$ cat src/rtl/parallel_out_pkg.sv
// Shared definitions for the parallel output bank: channel op encoding and default parameters.
package parallel_out_pkg;

  typedef enum logic [1:0] {
    OP_WR  = 2'd0,
    OP_SET = 2'd1,
    OP_CLR = 2'd2,
    OP_TGL = 2'd3
  } op_e;

  localparam int          DEF_DATA_W    = 8;
  localparam int          DEF_ADDR_W    = 8;
  localparam int          DEF_N_CH      = 4;
  localparam int unsigned DEF_BASE_ADDR = 32'h0000_00F0;

endpackage

$ cat src/rtl/parallel_out_channel.sv
// One output channel: value register, WR/SET/CLR/TGL op logic and a change-pulse flop.
module parallel_out_channel
  import parallel_out_pkg::*;
#(
  parameter int DATA_W = DEF_DATA_W
) (
  input  logic              clk,
  input  logic              reset,
  input  logic              sel,
  input  op_e               op,
  input  logic [DATA_W-1:0] wdata,
  output logic [DATA_W-1:0] value,
  output logic              updated
);

  logic [DATA_W-1:0] next_value;
  logic              changed;

  // NOTE: every output of a combinational block gets a default first, so no path can infer a latch.
  always_comb begin
    next_value = value;
    unique case (op)
      OP_WR:  next_value = wdata;
      OP_SET: next_value = value | wdata;
      OP_CLR: next_value = value & ~wdata;
      OP_TGL: next_value = value ^ wdata;
      default: next_value = value;
    endcase
  end

  // A write that leaves the value as it was must not pulse.
  assign changed = sel && (next_value != value);

  // NOTE: state is updated with non-blocking assignments so every flop samples pre-edge values.
  always_ff @(posedge clk) begin
    if (reset) begin
      value   <= '0;
      updated <= 1'b0;
    end else begin
      if (changed) value <= next_value;
      updated <= changed;
    end
  end

endmodule

$ cat src/rtl/parallel_out_bank.sv
// Memory-mapped bank of N_CH output channels with per-channel op regions and optional readback.
// Readback is compiled in only when PARALLEL_OUT_READBACK_EN is defined.
module parallel_out_bank
  import parallel_out_pkg::*;
#(
  parameter int          DATA_W    = DEF_DATA_W,
  parameter int          ADDR_W    = DEF_ADDR_W,
  parameter int          N_CH      = DEF_N_CH,
  parameter int unsigned BASE_ADDR = DEF_BASE_ADDR
) (
  input  logic                         clk,
  input  logic                         reset,
  input  logic                         we,
  input  logic                         re,
  input  logic [ADDR_W-1:0]            Address,
  input  logic [DATA_W-1:0]            WriteData,
  output logic                         hit,
  output logic [DATA_W-1:0]            ReadData,
  output logic [N_CH-1:0][DATA_W-1:0]  DataOut,
  output logic [N_CH-1:0]              Updated
);

  localparam int WIN = 4 * N_CH;

  if (N_CH < 1 || N_CH > 16 || (N_CH & (N_CH - 1)) != 0) begin : g_bad_n_ch
    $error("parallel_out_bank: N_CH must be a power of two in 1..16");
  end
  if ((BASE_ADDR % WIN) != 0 ||
      (longint'(BASE_ADDR) + longint'(WIN)) > (longint'(1) << ADDR_W)) begin : g_bad_base
    $error("parallel_out_bank: BASE_ADDR misaligned or window exceeds address space");
  end

  logic [ADDR_W-1:0] offset;
  int                off_i;
  int                ch_idx;
  op_e               op;

  // Offset wraps below BASE_ADDR, so the lower-bound compare is kept explicit.
  assign offset = Address - ADDR_W'(BASE_ADDR);
  assign off_i  = int'(offset);
  assign hit    = (Address >= ADDR_W'(BASE_ADDR)) && (off_i < WIN);
  assign ch_idx = off_i % N_CH;
  assign op     = op_e'(2'(off_i / N_CH));

  for (genvar i = 0; i < N_CH; i++) begin : g_ch
    parallel_out_channel #(
      .DATA_W (DATA_W)
    ) u_channel (
      .clk     (clk),
      .reset   (reset),
      .sel     (we && hit && (ch_idx == i)),
      .op      (op),
      .wdata   (WriteData),
      .value   (DataOut[i]),
      .updated (Updated[i])
    );
  end

`ifdef PARALLEL_OUT_READBACK_EN
  logic [DATA_W-1:0] rd_mux;

  always_comb begin
    rd_mux = '0;
    for (int i = 0; i < N_CH; i++) begin
      if (ch_idx == i) rd_mux = DataOut[i];
    end
  end

  // DataOut is read before this edge's write lands, so re+we returns the old value.
  always_ff @(posedge clk) begin
    if (reset)            ReadData <= '0;
    else if (re && hit)   ReadData <= rd_mux;
    else                  ReadData <= '0;
  end
`else
  logic unused_re;
  assign unused_re = re;
  assign ReadData  = '0;
`endif

endmodule

$ cat config.mk
export PLATFORM = ihp-sg13g2
export DESIGN_NAME = parallel_out_bank
export DESIGN_NICKNAME = d
export VERILOG_FILES = /design/src/rtl/parallel_out_pkg.sv /design/src/rtl/parallel_out_channel.sv /design/src/rtl/parallel_out_bank.sv
export SDC_FILE = /design/constraint.sdc
export NUM_CORES = 1
export LEC_CHECK = 0
export ABC_AREA = 1
export BUFFER_PORTS_ARGS = -buffer_cell sg13g2_buf_2
export CAP_MARGIN = 20
export CORE_MARGIN = 24
export CORE_UTILIZATION = 50
export DETAILED_ROUTE_END_ITERATION = 8
export PLACE_DENSITY = 0.76
export SETUP_SLACK_MARGIN = 0.1
export SLEW_MARGIN = 15
export SYNTH_ARGS = -nofsm -noshare
export SYNTH_HDL_FRONTEND = slang
export SYNTH_HIERARCHICAL = 1
export SYNTH_SLANG_ARGS = --single-unit
$ cat constraint.sdc
create_clock -name clk -period 2.8 [get_ports clk]
set_input_delay 0.42 -clock clk [delete_from_list [all_inputs] [get_ports clk]]
set_output_delay 0.42 -clock clk [all_outputs]
set_load 0.05 [all_outputs]
==> reports/metrics.yaml, run 1 <==
vias: 3901
hold_viol_final: 0
finalWirelength_mm: 14.15
syn_inst: 604
dieArea_um2: 25770
synth_cell_types: 17
tapCellCount: 0
critPathLaunchType: "input pin"
rsz0062_at_grt: "false"
min_path_type: "flip-flop to flip-flop"
p_leak_nw: 330.3
grt_use_metal4: 0.001219
critPathArrivalTime_ns: 1.93
firstDrtPassIters: 4
worstReg2RegStart: "g_ch[3].u_channel/value[4]"
maxCapViolations: 0
fin_skew_ns: 0.002560
worst_r2r_endpoint: "g_ch[3].u_channel/value[7]"
clk_latency_ns: 0.23
final_antenna_net_count: 0
ys_ff_latch: 36
cp-end-kind: "flip-flop"
whs_ns: 0.4125
num_io_pins: 65
diodes: 0
drv_fanout: 0
dp_cells: 714
numCtsBuffers: 9
seq_area_frac_synth: 0.2785
min_to: "g_ch[2].u_channel/value[7]"
drive_above_1_share: 0.1362
seqPwrFrac: 0.615
final_cells: 727
worst_ir_drop_vdd_mv: 5.966
grt-ovfl-total: 0
cts_hold_buf: 0
ctsResizeCount: 0
cellPowerDensity_nw_per_um2: 156.8
rows: 29
ff2ff_setup_slack_ns: 1.51
die_height_um: 160.5
worstHoldStart: "g_ch[2].u_channel/value[7]"
drt_iter0_markers: 411
p_clk_frac: 0.224
metal3_usage: 0.1122
setup_violations: 0
period_share: 0.6464
internal-power_mw: 0.8787
dp_hpwl_mm: 11.36
grt.total_usage: 0.07656
power_mw: 1.137
crit_fanout: 8
final_cell_mix: "232 x nand2_1, 98 x nand3_1, 74 x inv_1"
syn_avg_cell_area_um2: 10.48
tightest_slew_ns: 0.2082
clock_path_buffers: 2
r2r_cells: 13
area_growth_pct: 14.53
nNetsFinal: 745
hold_depth: 3
utilization: 0.5890
status: "complete, no violations"
fmax_ghz: 0.5525
layout_min_cycle_time_ns: 1.810
routabilityCongestion: 0.5310
clkTransAtPathRegs_ns: 0.04
viasPerCell: 5.366
combPwrFrac: 0.160
die_w_um: 160.5
finalSetupTns_ns: 0
antenna_found_initial: 0
portBuffers: 55
yosysWarningCount: 7
drv_slew: 0
clock-sinks: 36
grt_pass1_wl_mm: 23.05
postCtsSetupBuffers: 0
gr-usage-metal2: 0.2032
cts_tree: "built"
syn-cell-area_um2: 6332
p_switching_mw: 0.2578
cts_max_level: 3
grt_pass1_vias: 3704
final_common_cell: "nand2_1"
core_region_area_um2: 12310
grt-busiest-layer: "Metal2"
initial_utilization: 0.5143
worstPathRequired_ns: 2.92
switching_share: 0.2268
post_drt_wl_per_cell_um: 19.46
grt_max_degree: 9
maxSlewHeadroom: 0.9170
drc: 0
crit_type: "input pin to flip-flop"
cts_root_buf: "buf_4"
power groups by stage:
stage,Clock (mW),Combinational [mW],Sequential [mW]
2_1_floorplan,0,0.128,0.714
3_3_place_gp,0,0.172,0.709
3_5_place_dp,0,0.179,0.709
4_1_cts,0.265,0.180,0.699
5_1_grt,0.290,0.205,0.699
6_report,0.255,0.182,0.700
synth_stat cells, drive strengths merged:
library cell | count | area, µm²
nand2 | 250 | 1880
nand3 | 98 | 889.1
inv | 74 | 424.6
nor2 | 53 | 417.3
dfrbpq | 36 | 1764
nor2b | 36 | 326.6
buf | 20 | 275.8
and2 | 12 | 108.9
a21oi | 8 | 72.58
o21ai | 8 | 72.58
nor3 | 4 | 65.32
tiehi | 4 | 29.03
tielo | 1 | 7.258
final cells by class:
class                           count  area [µm²]
Tie cell                           44       319.3
Clock inverter                      4       21.77
Timing Repair Buffer               91       760.2
Multi-Input combinational cell    469        3832
Clock buffer                        9       130.6
Inverter                           74       424.6
Fill cell                         780        5060
Sequential cell                    36        1764
flip-flops by register name (all words and copies together), names as in the netlist:
signal,cells
g_ch.u_channel/updated,4
g_ch.u_channel/value,32
critical path: stages:
cell,delay (ns)
buf_2,0.11
buf_1,0.22
buf_1,0.23
nor2_1,0.09
o21ai_1,0.13
nand3_1,0.11
nand2_1,0.05
nand2_1,0.07
nor2_2,0.07
nand2_2,0.06
nand2_2,0.07
buf_1,0.14
nand2_1,0.07
nor2b_1,0.08
worst max-delay path by stage:
stage	depth (start not counted)	startpoint	slack (ns)	endpoint
4_1_cts	14	Address[2]	1.02	g_ch[0].u_channel/value[5]
2_1_floorplan	8	Address[7]	1.40	g_ch[0].u_channel/value[2]
3_5_place_dp	14	Address[2]	0.77	g_ch[0].u_channel/value[5]
3_3_place_gp	14	Address[2]	0.84	g_ch[2].u_channel/value[6]
5_1_grt	14	Address[2]	0.83	g_ch[2].u_channel/value[3]
6_report	14	Address[2]	0.99	g_ch[0].u_channel/value[5]
metal layers:
layer | vias to the layer above | wire (µm)
Metal1 | 2079 | -
Metal2 | 1654 | 7311
Metal3 | 166 | 5886
Metal4 | 2 | 914
Metal5 | - | 34
cell families after synthesis:
logic type / count (synthesis) / share of synthesized area
other cells: 5 / 0.005731
buf+inv: 94 / 0.1106
simple gates: 453 / 0.5822
flops: 36 / 0.2785
compound gates: 16 / 0.02292
through the flow:
step / cell area, µm² / setup WS, ns
after floorplan: 6615 / 1.402
after global placement: 7100 / 0.8371
after detailed placement: 7100 / 0.7745
after CTS: 7252 / 1.024
after global routing: 7252 / 0.8347
final: 7252 / 0.9902
(Power assumes the default switching activity.)
==> run 2, diff against run 1 <==
--- a/config.mk
+++ b/config.mk
@@ -5,7 +5,7 @@
 export SDC_FILE = /design/constraint.sdc
 export NUM_CORES = 1
 export LEC_CHECK = 0
-export ABC_AREA = 1
+export ABC_AREA = 0
 export BUFFER_PORTS_ARGS = -buffer_cell sg13g2_buf_2
 export CAP_MARGIN = 20
 export CORE_MARGIN = 24
==> constraint.sdc (replaced) <==
create_clock -name clk -period 1.7 [get_ports clk]
set_input_delay 0.255 -clock clk [delete_from_list [all_inputs] [get_ports clk]]
set_output_delay 0.255 -clock clk [all_outputs]
set_load 0.05 [all_outputs]
==> run 2 against run 1 <==
Against the previous run: final area increased by 1.4%; highest routed layer unchanged; register-to-register slack got worse by 1.1 ns; global-route usage increased by 0.86 points; total power increased by 61%; sequential power increased by 64%; largest power group unchanged; via count increased by 6.7%; hold slack got worse by 0.13 ns; first-iteration DRC count increased by 20%; combinational power increased by 37%; routed wire length increased by 15%; sequential cell count unchanged; synthesized cell count decreased by 22%.
==> reports/metrics.yaml, run 2 <==
crit_fanout: 8
drv_fanout: 0
cts_tree: "built"
cp-end-kind: "flip-flop"
initial_utilization: 0.5299
clock-sinks: 36
synth-main-ff-cell: "dfrbpq_1"
syn_inst: 470
routabilityCongestion: 0.5133
worstPathRequired_ns: 1.81
drt_iter0_markers: 494
rsz0062_at_grt: "false"
clk_latency_ns: 0.23
period_share: 0.8765
critPathLaunchType: "input pin"
cp_top_family: "simple AND/OR/NAND/NOR gates"
internal-power_mw: 1.430
status: "complete, no violations"
crit_path_frequent_cell: "nand4_1"
viasPerCell: 6.810
num_io_pins: 65
vias: 4161
finalSetupTns_ns: 0
worstReg2RegStart: "g_ch[0].u_channel/value[1]"
ys_top_cells_by_area: "dfrbpq_1 28%, nor2b_1 14%, o21ai_1 14%"
p_clk_frac: 0.231
dieArea_um2: 25600
crit_slowest_cell: "nor2b_1"
critPathArrivalTime_ns: 1.60
worst_ir_drop_vdd_mv: 4.234
antenna_found_initial: 0
min_path_type: "input pin to flip-flop"
design_area_um2: 7354
finalWirelength_mm: 16.29
synth.top_cells.by_count: "96 x nor2b_1, 96 x o21ai_1, 69 x nand4_1, 36 x dfrbpq_1, 32 x a21oi_1"
worst_r2r_endpoint: "g_ch[0].u_channel/value[4]"
nNetsFinal: 629
grt-ovfl-total: 0
die_w_um: 160.0
die_height_um: 160.0
p_leak_nw: 310.5
grt_pass1_wl_mm: 25.70
maxCapViolations: 0
path_cells: "buf_2, nand4_1, nor3_1, nor2b_1, nand3b_1, a21oi_2, o21ai_1, nand4_1"
fin_skew_ns: 0.006706
path_depth: 8
numCtsBuffers: 9
maxSlewHeadroom: 0.9044
tapCellCount: 0
core_region_area_um2: 11840
rows: 28
syn_avg_cell_area_um2: 13.35
setup_violations: 0
grt_pass1_vias: 3921
wl_metal3_mm: 7.279
crit_end: "g_ch[3].u_channel/value[7]"
crit_buf_inv: 1
metal2_length_mm: 7.778
final_common_cell: "o21ai_1"
cts_root_buf: "buf_4"
area_growth_pct: 17.24
ff2ff_setup_slack_ns: 0.40
cellPowerDensity_nw_per_um2: 248.3
largest_registers: "g_ch.u_channel/value: 32 flops, g_ch.u_channel/updated: 4 flops"
fmax_ghz: 0.6711
cts_max_level: 3
r2r_cells: 6
p_switching_mw: 0.3950
synth_cell_types: 28
drive_above_1_share: 0.1980
portBuffers: 55
seqPwrFrac: 0.632
metal4RoutedLength_mm: 1.197
drc: 0
max_stage_delay_ns: 0.28
layout_min_cycle_time_ns: 1.490
final_antenna_net_count: 0
diodes: 0
cp-startpoint: "Address[5]"
combPwrFrac: 0.137
nFillCells: 666
grt.total_usage: 0.08515
ys_ff_latch: 36
largest_reg_flops: 32
yosysWarningCount: 7
synth.top_cell.area_share: 0.2812
grt_max_degree: 9
postCtsSetupBuffers: 0
tightest_slew_ns: 0.2397
dp_hpwl_mm: 12.59
post_drt_wl_per_cell_um: 26.66
crit_type: "input pin to flip-flop"
firstDrtPassIters: 5
final_cell_mix: "96 x o21ai_1, 95 x nor2b_1, 69 x nand4_1"
switching_share: 0.2164
clock_path_buffers: 2
clkTransAtPathRegs_ns: 0.05
syn-cell-area_um2: 6272
top_register: "g_ch.u_channel/value"
drv_slew: 0
place_area_um2: 7198
seq_area_frac_synth: 0.2812
hold_viol_final: 0
synth_area_leader_cell: "dfrbpq_1"
## run 2: cell count changes after synthesis, moves of 14 or more
cell / previous run / this run
nand2_1: 232 / 5
nand3_1: 98 / 4
o21ai_1: 8 / 96
nand4_1: 0 / 69
inv_1: 70 / 7
nor2b_1: 36 / 96
nor2_1: 44 / 0
a21oi_1: 8 / 32
a22oi_1: 0 / 16
nor4_2: 0 / 16
nand2_2: 18 / 4
## run 2: power groups by stage
stage	combinational, mW	clock, mW	sequential (mW)
3_5_place_dp	0.243	0	1.17
4_1_cts	0.244	0.439	1.15
2_1_floorplan	0.144	0	1.17
5_1_grt	0.271	0.474	1.15
3_3_place_gp	0.238	0	1.17
6_report	0.250	0.423	1.15
## run 2: worst min-delay path by stage
stage,from,endpoint,slack [ns],cells after the start
2_1_floorplan,WriteData[4],g_ch[0].u_channel/value[4],0.39,2
3_3_place_gp,g_ch[0].u_channel/value[7],g_ch[0].u_channel/value[7],0.43,3
6_report,WriteData[2],g_ch[0].u_channel/value[2],0.28,3
3_5_place_dp,g_ch[3].u_channel/value[4],g_ch[3].u_channel/value[4],0.43,3
4_1_cts,WriteData[1],g_ch[1].u_channel/value[1],0.27,3
5_1_grt,WriteData[2],g_ch[0].u_channel/value[2],0.27,3
## run 2: timing repair
item                                    CTS  global route
resized for setup                         0             1
endpoints found under the hold margin     0             0
endpoints found under the setup margin    0             2
hold buffers                              0             0
## run 2: final cells by class
class | instances | area (µm²) | share of cell area
Clock inverter | 4 | 21.77 | 0.002961
Inverter | 7 | 38.10 | 0.005181
Timing Repair Buffer | 117 | 976.1 | 0.1327
Clock buffer | 9 | 130.6 | 0.01776
Tie cell | 44 | 319.3 | 0.04342
Multi-Input combinational cell | 394 | 4104 | 0.5581
Sequential cell | 36 | 1764 | 0.2398
## run 2: cells by family (layout without fill, tap and decap cells)
family / after synthesis / count (layout) / synth area share
compound gates: 164 / 164 / 0.2568
buf+inv: 35 / 137 / 0.05931
flops: 36 / 36 / 0.2812
other cells: 5 / 44 / 0.005786
simple gates: 230 / 230 / 0.3969
## run 2: through the flow
stage               std cells    util  total power, mW  hold WS [ns]  worst slack [ns]
global route              611  0.6212            1.897        0.2654            0.1179
detailed placement        598  0.6081            1.411        0.4346           0.01257
CTS                       611  0.6209            1.835        0.2685            0.2506
finish                    611  0.6212            1.826        0.2836            0.2100
floorplan                 509       -            1.319        0.3861            0.3612
global placement          598  0.6081            1.406        0.4266           0.04666
## run 2: metal layers
layer / vias to the layer above / global-route usage / share of wire
Metal2: 1874 / 0.2120 / 0.48
Metal1: 2027 / - / -
Metal3: 253 / 0.1337 / 0.45
Metal4: 7 / 0.003829 / 0.073
Metal5: - / 0 / 0.0020
## run 2: worst reg2reg max path: stages (launching register included)
cell,delay (ns)
dfrbpq_1,0.24
nor2b_1,0.09
nor4_2,0.24
a21o_1,0.24
buf_1,0.16
nand4_1,0.13
nand4_1,0.08
==> run 3, diff against run 2 <==
==> constraint.sdc (replaced) <==
create_clock -name clk -period 1.6 [get_ports clk]
set_input_delay 0.24 -clock clk [delete_from_list [all_inputs] [get_ports clk]]
set_output_delay 0.24 -clock clk [all_outputs]
set_load 0.05 [all_outputs]
==> run 3 against run 2 <==
Against the previous run: register-to-register slack got worse by 0.11 ns; sequential share of layout area fell by 0.52 points; sequential power rose by 6%; via count rose by 2.5%; critical path depth did not move; final area rose by 2.2%; sequential cell count did not move; routed wire length rose by 3.1%; first-iteration DRC count rose by 7.1%; global-route usage rose by 0.45 points.
==> reports/metrics.yaml, run 3 (same netlist as run 2, synthesis figures left out) <==
setup_violations: 0
die_height_um: 160.0
p_leak_nw: 298.6
rsz0062_at_grt: "false"
grt.total_usage: 0.08970
r2r_cells: 6
finalWirelength_mm: 16.80
numCtsBuffers: 9
hold_depth: 3
ff2ff_setup_slack_ns: 0.29
maxSlewHeadroom: 0.9040
cts_root_buf: "buf_4"
clkTransAtPathRegs_ns: 0.04
drv_slew: 0
min_path_type: "input pin to flip-flop"
crit_type: "input pin to flip-flop"
final_antenna_net_count: 0
cellPowerDensity_nw_per_um2: 261.0
cp-end-kind: "flip-flop"
final_common_cell: "o21ai_1"
portBuffers: 55
drc: 0
largest_reg_flops: 32
final_cell_mix: "96 x o21ai_1, 93 x nor2b_1, 69 x nand4_1"
fin_skew_ns: 0.009807
place_area_um2: 7352
cts_max_level: 3
grt_pass1_vias: 4035
clock_path_buffers: 2
dp_hpwl_mm: 13.19
grt-ovfl-total: 0
finalSetupTns_ns: 0
rows: 28
area_growth_pct: 19.81
firstDrtPassIters: 4
tapCellCount: 0
worstReg2RegStart: "g_ch[1].u_channel/value[6]"
critPathLaunchType: "input pin"
critPathArrivalTime_ns: 1.51
vias: 4263
viasPerCell: 6.898
worst_ir_drop_vdd_mv: 4.643
core_region_area_um2: 11840
grt_pass1_wl_mm: 26.71
routabilityCongestion: 0.5120
clock-sinks: 36
drt_iter0_markers: 529
cts_hold_buf: 0
period_share: 0.8751
postCtsSetupBuffers: 0
crit_fanout: 8
power_mw: 1.961
hold_viol_final: 0
largest_registers: "g_ch.u_channel/value: 32 flops, g_ch.u_channel/updated: 4 flops"
status: "complete, no violations"
grt_max_degree: 9
maxCapViolations: 0
top_register: "g_ch.u_channel/value"
layout_min_cycle_time_ns: 1.400
diodes: 0
design_area_um2: 7515
dieArea_um2: 25600
num_io_pins: 65
die_w_um: 160.0
worstPathRequired_ns: 1.71
fmax_ghz: 0.7142
min_to: "g_ch[3].u_channel/updated"
drv_fanout: 0
clk_latency_ns: 0.24
worst_r2r_endpoint: "g_ch[1].u_channel/value[1]"
cts_tree: "built"
nNetsFinal: 636
drive_above_1_share: 0.2055
initial_utilization: 0.5299
antenna_found_initial: 0
worstHoldStart: "reset"
tightest_slew_ns: 0.2407
post_drt_wl_per_cell_um: 27.18
-- run 3: where the power goes --
part	switching [mW]	internal, mW	total (mW)
Combinational	0.186	0.0982	0.284
Clock	0.238	0.214	0.452
Sequential	0.00418	1.22	1.22
Total	0.428	1.53	1.96
-- run 3: metrics by stage --
stage | hold slack, ns | setup slack [ns] | util | std cells
2_1_floorplan | 0.3711 | 0.2762 | - | 509
3_3_place_gp | 0.4317 | -0.02605 | 0.6211 | 605
3_5_place_dp | 0.4375 | -0.06628 | 0.6211 | 605
4_1_cts | 0.2969 | 0.1881 | 0.6340 | 618
5_1_grt | 0.2834 | 0.1154 | 0.6349 | 618
6_report | 0.2839 | 0.1999 | 0.6349 | 618
-- run 3: cell type report --
type                            instances  area, µm²
Tie cell                               44      319.3
Inverter                                7      38.10
Clock buffer                            9      130.6
Sequential cell                        36       1764
Clock inverter                          4      21.77
Multi-Input combinational cell        394       4111
Fill cell                             693       4322
Timing Repair Buffer                  124       1130
-- run 3: timing repair --
item	in CTS	in global routing
endpoints found under the setup margin	0	22
gates resized for setup	0	3
endpoints found under the hold margin	0	0
-- run 3: worst max-delay path, cell delays in order --
cell and delay (ns):
buf_2 0.05, nand4_1 0.23, nor3_1 0.25, nor2b_2 0.21, nand3b_1 0.14, a21oi_2 0.21, o21ai_1 0.12, nand4_1 0.06
-- run 3: layer usage --
metal	routed length [µm]	track usage	up-vias
Metal2	8275	0.2327	1947
Metal5	50	0	-
Metal3	7295	0.1352	275
Metal4	1177	0.001914	6
Metal1	-	-	2035
-- run 3: worst max path at each step --
stage          startpoint                         end  cells past startpoint
2_1_floorplan  Address[5]  g_ch[0].u_channel/value[0]                      7
3_3_place_gp   Address[5]  g_ch[1].u_channel/value[3]                      8
3_5_place_dp   Address[5]  g_ch[1].u_channel/value[3]                      8
4_1_cts        Address[5]  g_ch[1].u_channel/value[3]                      8
5_1_grt        Address[6]  g_ch[1].u_channel/value[0]                      8
6_report       Address[5]  g_ch[3].u_channel/value[3]                      8
